===== src/rtl/regfile_wb_arbiter.sv =====
`default_nettype none
// ============================================================================
//  Module   : regfile_wb_arbiter
//  Purpose  : Shares the register file's single write port between the ALU
//             result path and the memory-load path. Each requester uses a
//             valid/ready handshake. One requester wins per cycle. MEM wins
//             ties until the ALU has waited MAX_WAIT cycles. Writes to $0 are
//             accepted but suppressed. The write port is driven from flops,
//             so there is exactly one cycle of latency.
//  Ports    : clk, rst (async, active-high)
//             alu_valid/alu_reg/alu_data -> alu_ready (comb)
//             mem_valid/mem_reg/mem_data -> mem_ready (comb)
//             write_register, write_data, RegWrite, grant_src (registered)
//             alu_starved (wait counter >= MAX_WAIT)
//  Revision : 1.0 - initial release
// ============================================================================
module regfile_wb_arbiter #(
  parameter int DATA_W   = 32,
  parameter int ADDR_W   = 5,
  parameter int MAX_WAIT = 4
) (
  input  logic              clk,
  input  logic              rst,
  input  logic              alu_valid,
  input  logic [ADDR_W-1:0] alu_reg,
  input  logic [DATA_W-1:0] alu_data,
  output logic              alu_ready,
  input  logic              mem_valid,
  input  logic [ADDR_W-1:0] mem_reg,
  input  logic [DATA_W-1:0] mem_data,
  output logic              mem_ready,
  output logic [ADDR_W-1:0] write_register,
  output logic [DATA_W-1:0] write_data,
  output logic              RegWrite,
  output logic              grant_src,
  output logic              alu_starved
);

  localparam logic [3:0] C_MAX_WAIT = 4'(MAX_WAIT);
  localparam logic [3:0] C_CNT_SAT  = 4'hF;

  logic [3:0]        wait_cnt_q, wait_cnt_d;
  logic [ADDR_W-1:0] write_register_q, write_register_d;
  logic [DATA_W-1:0] write_data_q, write_data_d;
  logic              reg_write_q, reg_write_d;
  logic              grant_src_q, grant_src_d;

  logic              starved;
  logic              alu_gnt;
  logic              mem_gnt;
  logic [ADDR_W-1:0] sel_reg;
  logic [DATA_W-1:0] sel_data;

  assign starved = (wait_cnt_q >= C_MAX_WAIT);

  // Grants double as the ready outputs. Gating with rst keeps both readies
  // low for the whole reset window, so no handshake can complete then.
  always_comb begin
    alu_gnt = !rst && alu_valid && (!mem_valid || starved);
    mem_gnt = !rst && mem_valid && (!alu_valid || !starved);
  end

  always_comb begin
    sel_reg  = mem_gnt ? mem_reg  : alu_reg;
    sel_data = mem_gnt ? mem_data : alu_data;
  end

  // Next-state logic for the write port and the ALU wait counter.
  always_comb begin
    write_register_d = write_register_q;
    write_data_d     = write_data_q;
    reg_write_d      = 1'b0;
    grant_src_d      = grant_src_q;
    wait_cnt_d       = wait_cnt_q;

    if (alu_gnt || mem_gnt) begin
      grant_src_d = mem_gnt;
      // A $0 destination completes the handshake but leaves the port idle
      // and the address/data lines at their previous values.
      if (sel_reg != '0) begin
        reg_write_d      = 1'b1;
        write_register_d = sel_reg;
        write_data_d     = sel_data;
      end
    end

    if (!alu_valid || alu_gnt) begin
      wait_cnt_d = 4'd0;
    end else if (wait_cnt_q != C_CNT_SAT) begin
      wait_cnt_d = wait_cnt_q + 4'd1;
    end
  end

  always_ff @(posedge clk or posedge rst) begin
    if (rst) begin
      write_register_q <= '0;
      write_data_q     <= '0;
      reg_write_q      <= 1'b0;
      grant_src_q      <= 1'b0;
      wait_cnt_q       <= 4'd0;
    end else begin
      write_register_q <= write_register_d;
      write_data_q     <= write_data_d;
      reg_write_q      <= reg_write_d;
      grant_src_q      <= grant_src_d;
      wait_cnt_q       <= wait_cnt_d;
    end
  end

  assign alu_ready      = alu_gnt;
  assign mem_ready      = mem_gnt;
  assign write_register = write_register_q;
  assign write_data     = write_data_q;
  assign RegWrite       = reg_write_q;
  assign grant_src      = grant_src_q;
  assign alu_starved    = starved;

endmodule
`default_nettype wire


===== config.mk =====
export PLATFORM = ihp-sg13g2
export DESIGN_NAME = regfile_wb_arbiter
export DESIGN_NICKNAME = d
export VERILOG_FILES = /design/src/rtl/regfile_wb_arbiter.sv
export SDC_FILE = /design/constraint.sdc
export NUM_CORES = 1
export LEC_CHECK = 0
export ABC_AREA = 0
export BUFFER_PORTS_ARGS = -buffer_cell sg13g2_buf_2
export CORE_ASPECT_RATIO = 1.5
export CORE_MARGIN = 20
export CORE_UTILIZATION = 53
export CTS_CLUSTER_DIAMETER = 40
export DETAILED_ROUTE_END_ITERATION = 10
export GPL_ROUTABILITY_DRIVEN = 0
export PLACE_DENSITY = 0.83
export SYNTH_ARGS = -nofsm -noshare
export SYNTH_HDL_FRONTEND = slang
export SYNTH_SLANG_ARGS = --single-unit

===== constraint.sdc =====
create_clock -name clk -period 6.2 [get_ports clk]
set_input_delay 1.24 -clock clk [delete_from_list [all_inputs] [get_ports clk]]
set_output_delay 1.24 -clock clk [all_outputs]
set_load 0.03 [all_outputs]

==> reports/qor.csv, run 1 <==
stage;metric;value;unit
clock_tree;cts_buffer_depth;2;
clock_tree;post_cts_resized;0;
clock_tree;cts_max_level;3;
synthesis;synth_top_area_share;46.42;%
floorplan;io_pins;120;
drt;initialDrtViolationCount;139;
global_routing;overflow;0;
finish;layout-drive-gt1-share;37.18;%
job;maxCapViolations;0;
drt;drt-total-wl;11410;um
floorplan;die_x;115.6;um
timing;drv_fanout;0;
finish;ff_latch_area;2107;um2
clock_tree;postCtsHoldBufs;0;
synthesis;synthCells;281;
critical_path;worstPathArrival;2.05;ns
synthesis;yosysMostFrequentCell;nor2_1;
finish;fillCellCount;437;
clock_tree;clkTransAtPathRegs;0.04;ns
critical_path;path_max_fanout;7;
timing;final_max_slew_viol_count;0;
synthesis;avgSynthCellArea;16.15;um2
drt;vias_per_cell;5.696;
critical_path;critical_path_class;in2out;
place;dp_hpwl;9461;um
timing;fin_skew;0.003598;ns
timing;tns;0;ns
finish;layout-area-overhead-vs-synth;26.39;%
place;port_buffers;119;
floorplan;die_h;153.3;um
drt;remaining_drc_errors;0;
finish;final_cells;425;
place;post-place-ws;2.910;ns
global_routing;grt_pass1_wl;17490;um
clock_tree;cts_root_buf;buf_4;
drt;firstDrtPassIters;4;
timing;final.min_clock_period;3.295;ns
critical_path;start_kind;input pin;
clock_tree;cts_tree;done;
floorplan;n_tap_cell;0;
critical_path;crit_required;4.96;ns
drt;ant_nets;0;
drt;avgRoutedWirePerCell;26.84;um
floorplan;start_util;54.93;%
synthesis;syn_area;4538;um2
clock_tree;cts_setup_buffers;0;
clock_tree;clkLatencyLatePin;0.22;ns
global_routing;antenna_found_initial;0;
timing;fmax;303.5;MHz
critical_path;critPathCaptureType;output pin;
floorplan;coreArea;8261;um2
synthesis;synth_ff_type;dfrbpq_1;
global_routing;grt_max_degree;9;
floorplan;row_count;29;
clock_tree;cts.sinks;43;
global_routing;grt_pass1_vias;2482;
synthesis;yosys-top-cells-count;nor2_1 (69), a21oi_1 (43), dfrbpq_1 (43);
finish;diodes;0;
power_and_ir_drop;p_leak;187.7;nW
power_and_ir_drop;ir_drop;0.9903;mV
synthesis;yosysUniqueCellTypes;21;
timing;fin_crit_sh;53.14;%
floorplan;die_area;17720;um2
timing;hold_viol_final;0;
timing;rsz0062_at_grt;no;
timing;setup_violations;0;
synthesis;synth_largest_area_cell;dfrbpq_1;
timing;relSlewSlack;89.34;%
synthesis;synth.top_cells.by_area;dfrbpq_1 (46%), nor2_1 (11%), nor3_2 (10%);
place;dp.cells;411;
global_routing;grt_use_total;9.001;%
finish;multi_input_area;2130;um2
min_path;hold_class;reg2reg;
synthesis;ys_seq_area_share;46.42;%
power_and_ir_drop;p_per_area;118.6;nW/um2
drt;vias;2421;
synthesis;syn_nets;359;
timing;worst_slew_pin_slew;0.2674;ns
run_status;status;complete, no violations;
synthesis;synth_warnings;1;
finish;fin_nets;500;
clock_tree;cts_inserted_buffers;9;
finish;final_core_util;69.43;%
synthesis;synth-seq-cells;43;
timing;worst_slack;2.905;ns
-- routing by layer --
layer | wire length (um) | GRT usage [%]
Metal5 | 0 | 0
Metal4 | 388 | 0
Metal3 | 4306 | 11.37
Metal2 | 6710 | 26.81
-- kinds of logic after synthesis --
| group | count (synthesis) | synth area share (%) |
|---|---|---|
| flops | 43 | 46.42 |
| simple gates | 123 | 26.39 |
| mux | 1 | 0.3998 |
| compound gates | 87 | 20.15 |
| buf+inv | 27 | 6.637 |
-- registers in the layout (all words and copies together) (netlist names) --
signal / cells
write_register: 5
write_data: 32
grant_src: 1
wait_cnt_q: 4
RegWrite: 1
-- report_power, final --
part | switching, mW | internal (mW)
registers | 0.0171 | 0.409
clock network | 0.0613 | 0.0557
logic | 0.0815 | 0.0557
-- through the flow --
| stage | total power, mW | cell area, um2 | hold slack, ns |
|---|---|---|---|
| final | 0.6803 | 5735 | 0.3105 |
| after detailed placement | 0.5681 | 5577 | 0.2947 |
| after global routing | 0.7076 | 5735 | 0.3409 |
| after global placement | 0.5643 | 5577 | 0.2913 |
| after CTS | 0.6854 | 5735 | 0.3105 |
| after floorplan | 0.5087 | 4538 | 0.2890 |
-- layout make-up --
| cell class | instances | area share, % |
|---|---|---|
| clock buffer | 9 | 2.278 |
| timing repair buffer | 149 | 22.62 |
| multi-input combinational | 211 | 37.14 |
| sequential | 43 | 36.73 |
| clock inverter | 5 | 0.4745 |
| inverter | 8 | 0.7593 |
-- worst paths after layout --
kind | endpoint | from | slack [ns] | depth (start not counted)
setup / recovery | mem_ready | rst | 2.91 | 5
setup reg to reg | write_data[20] | wait_cnt_q[2] | 4.54 | 8
hold / removal | grant_src | grant_src | 0.31 | 2
hold reg to reg | grant_src | grant_src | 0.31 | 2
max in group asynchronous | write_data[12] | rst | 3.99 | 6
min in group asynchronous | write_register[4] | rst | 1.30 | 2
-- layout by cell type (no fill, tap or decap) --
master and count:
buf_2 119, nor2_1 69, dfrbpq_1 43, a21oi_1 43, a21o_1 33, buf_1 30, nor3_2 28, inv_1 13
o21ai_1 10, buf_4 9, nor3_1 8, nand2_1 6, nand2b_1 5, nand3_1 3, nor4_2 1, nor4_1 1
and2_1 1, a21oi_2 1, nor2b_1 1, mux2_1 1
-- worst max-delay path, stage by stage --
cell     delay [ns]
buf_2          0.06
inv_1          0.10
nand3_1        0.27
inv_1          0.21
buf_2          0.17
Note: power is estimated with default switching activity, not from simulation.
==> inputs of run 2 (changes only) <==
--- a/config.mk
+++ b/config.mk
@@ -9,11 +9,11 @@
 export BUFFER_PORTS_ARGS = -buffer_cell sg13g2_buf_2
 export CORE_ASPECT_RATIO = 1.5
 export CORE_MARGIN = 20
-export CORE_UTILIZATION = 53
+export CORE_UTILIZATION = 49
 export CTS_CLUSTER_DIAMETER = 40
 export DETAILED_ROUTE_END_ITERATION = 10
 export GPL_ROUTABILITY_DRIVEN = 0
-export PLACE_DENSITY = 0.83
+export PLACE_DENSITY = 0.77
 export SYNTH_ARGS = -nofsm -noshare
 export SYNTH_HDL_FRONTEND = slang
 export SYNTH_SLANG_ARGS = --single-unit
==> constraint.sdc (replaced) <==
create_clock -name clk -period 3.3 [get_ports clk]
set_input_delay 0.66 -clock clk [delete_from_list [all_inputs] [get_ports clk]]
set_output_delay 0.66 -clock clk [all_outputs]
set_load 0.03 [all_outputs]
==> run 2 against run 1 <==
Via count is 1.1% lower. Clock power is 88% higher. Sequential power is 88% higher. Clock skew is 0.00063 ns lower. Sequential share of layout area stayed put. Non-clock buffer count stayed put. Critical endpoint unchanged.
==> reports/qor.csv, run 2 (same netlist as run 1, synthesis figures left out) <==
stage;metric;value;unit;change
run_status;status;complete, no violations;;
timing;tns;0;ns;unchanged
drt;initialDrtViolationCount;103;;-26%
finish;final_cells;425;;unchanged
place;dp.cells;411;;unchanged
timing;fin_crit_sh;66.25;%;
finish;final_core_util;64.64;%;-4.8 points
clock_tree;clkTransAtPathRegs;0.04;ns;about the same
timing;fmax;457.4;MHz;
place;port_buffers;119;;unchanged
power_and_ir_drop;ir_drop;3.042;mV;+210%
clock_tree;clkLatencyLatePin;0.23;ns;about the same
drt;ant_nets;0;;unchanged
floorplan;io_pins;120;;unchanged
timing;drv_fanout;0;;unchanged
finish;final_cell_mix;buf_2 (119), nor2_1 (69), dfrbpq_1 (43), a21oi_1 (43), a21o_1 (33);;
global_routing;grt_max_degree;9;;unchanged
finish;fin_nets;500;;unchanged
finish;layout-area-overhead-vs-synth;26.39;%;unchanged
critical_path;worst_r2r_path_depth;9;;+1
clock_tree;cts_buffer_depth;2;;unchanged
global_routing;overflow;0;;unchanged
global_routing;grt_pass1_wl;16960;um;-3.0%
global_routing;grt_pass1_vias;2463;;-0.77%
place;dp_hpwl;9381;um;-0.85%
timing;rsz0062_at_grt;no;;
clock_tree;postCtsHoldBufs;0;;unchanged
global_routing;grt_use_total;8.386;%;-0.61 points
timing;fin_skew;0.002971;ns;-0.0006278 ns
timing;hold_viol_final;0;;unchanged
clock_tree;post_cts_resized;0;;unchanged
timing;final_max_slew_viol_count;0;;unchanged
floorplan;die_x;118.6;um;+2.6%
clock_tree;cts_max_level;3;;unchanged
clock_tree;cts_setup_buffers;0;;unchanged
floorplan;die_h;157.9;um;+3.0%
timing;final.min_clock_period;2.186;ns;
place;place_area;5577;um2;unchanged
power_and_ir_drop;switching_share;23.37;%;-0.14 points
critical_path;path_max_fanout;8;;+1
critical_path;start_kind;input pin;;
floorplan;row_count;30;;+3.4%
drt;drt-total-wl;11330;um;-0.68%
finish;layout-drive-gt1-share;37.18;%;unchanged
drt;remaining_drc_errors;0;;unchanged
power_and_ir_drop;p_comb_share;20.1;%;about the same
job;maxCapViolations;0;;unchanged
drt;vias_per_cell;5.633;;-1.1%
critical_path;critPathCaptureType;output pin;;
critical_path;critical_path_class;in2out;;
finish;diodes;0;;unchanged
floorplan;start_util;51.15;%;-3.8 points
timing;relSlewSlack;87.00;%;-2.3 points
floorplan;coreArea;8872;um2;+7.4%
floorplan;die_area;18720;um2;+5.7%
drt;firstDrtPassIters;4;;unchanged
global_routing;antenna_found_initial;0;;unchanged
min_path;hold_class;reg2reg;;
timing;setup_violations;0;;unchanged
clock_tree;cts.sinks;43;;unchanged
global_routing;top_usage_layer;Metal2;;
min_path;hold_depth;2;;unchanged
power_and_ir_drop;power;1.276;mW;+88%
finish;largest_reg_flops;32;;unchanged
clock_tree;cts_inserted_buffers;9;;unchanged
global_routing;use_metal4;0.2094;%;+0.21 points
drt;vias;2394;;-1.1%
clock_tree;cts_root_buf;buf_4;;
power_and_ir_drop;p_leak;226.1;nW;+20%
power_and_ir_drop;seq_power_share;62.7;%;about the same
finish;final_common_cell;buf_2;;
finish;fin_area;5735;um2;unchanged
timing;worst_slew_pin_slew;0.3259;ns;+0.05850 ns
global_routing;grtUsagemetal2;24.74;%;-2.1 points
critical_path;worstPathArrival;1.53;ns;-0.52 ns
power_and_ir_drop;clock_power_share;17.2;%;about the same
power_and_ir_drop;power.switching;0.2981;mW;+86%
global_routing;grt_util_metal3;10.66;%;-0.71 points
clock_tree;cts_tree;done;;
floorplan;n_tap_cell;0;;unchanged
drt;avgRoutedWirePerCell;26.65;um;-0.68%
power_and_ir_drop;internal-power;0.9772;mW;+88%
power_and_ir_drop;p_per_area;222.4;nW/um2;+88%
critical_path;crit_required;2.64;ns;-2.32 ns
[run 2: cell counts in the layout (fill, tap and decap cells not counted)]
No cell type changed its count.
[run 2: power groups by stage]
stage | clock [mW] | sequential [mW] | combinational [mW]
2_1_floorplan | 0 | 0.863 | 0.0927
5_1_grt | 0.243 | 0.805 | 0.276
6_report | 0.220 | 0.799 | 0.257
3_5_place_dp | 0 | 0.806 | 0.260
4_1_cts | 0.226 | 0.799 | 0.260
3_3_place_gp | 0 | 0.805 | 0.255
[run 2: path summary, 6_finish.rpt]
| check | startpoint | to | slack (ns) |
|---|---|---|---|
| max | alu_valid | mem_ready | 1.11 |
| min | write_register[4] | write_register[4] | 0.30 |
| max reg2reg | wait_cnt_q[2] | write_data[22] | 1.52 |
| min reg2reg | write_register[4] | write_register[4] | 0.30 |
| max in group asynchronous | rst | write_data[24] | 1.84 |
| min in group asynchronous | rst | write_register[4] | 0.90 |
[run 2: layer usage]
metal   wire length, um  vias up
Metal2             6778     1058
Metal4              297        0
Metal5                0        -
Metal3             4252       55
Metal1                -     1281
[run 2: layout make-up]
cell class | count | area, um2
clock buffers | 9 | 130.6
fillers | 482 | 3137
multi-input cells | 211 | 2130
flip-flops and latches | 43 | 2107
repair buffers | 149 | 1297
clock inverters | 5 | 27.22
inverters | 8 | 43.55
[run 2: per-stage QoR]
| stage | hold WS (ns) | setup slack (ns) |
|---|---|---|
| after global placement | 0.2867 | 1.177 |
| final | 0.2980 | 1.114 |
| after global routing | 0.3137 | 1.013 |
| after detailed placement | 0.2876 | 1.063 |
| after CTS | 0.3022 | 1.104 |
| after floorplan | 0.2890 | 0.7617 |
[run 2: critical path, cell delays in order]
cell     delay, ns
buf_2         0.07
o21ai_1       0.04
nand3_1       0.24
buf_1         0.20
inv_1         0.15
buf_2         0.16
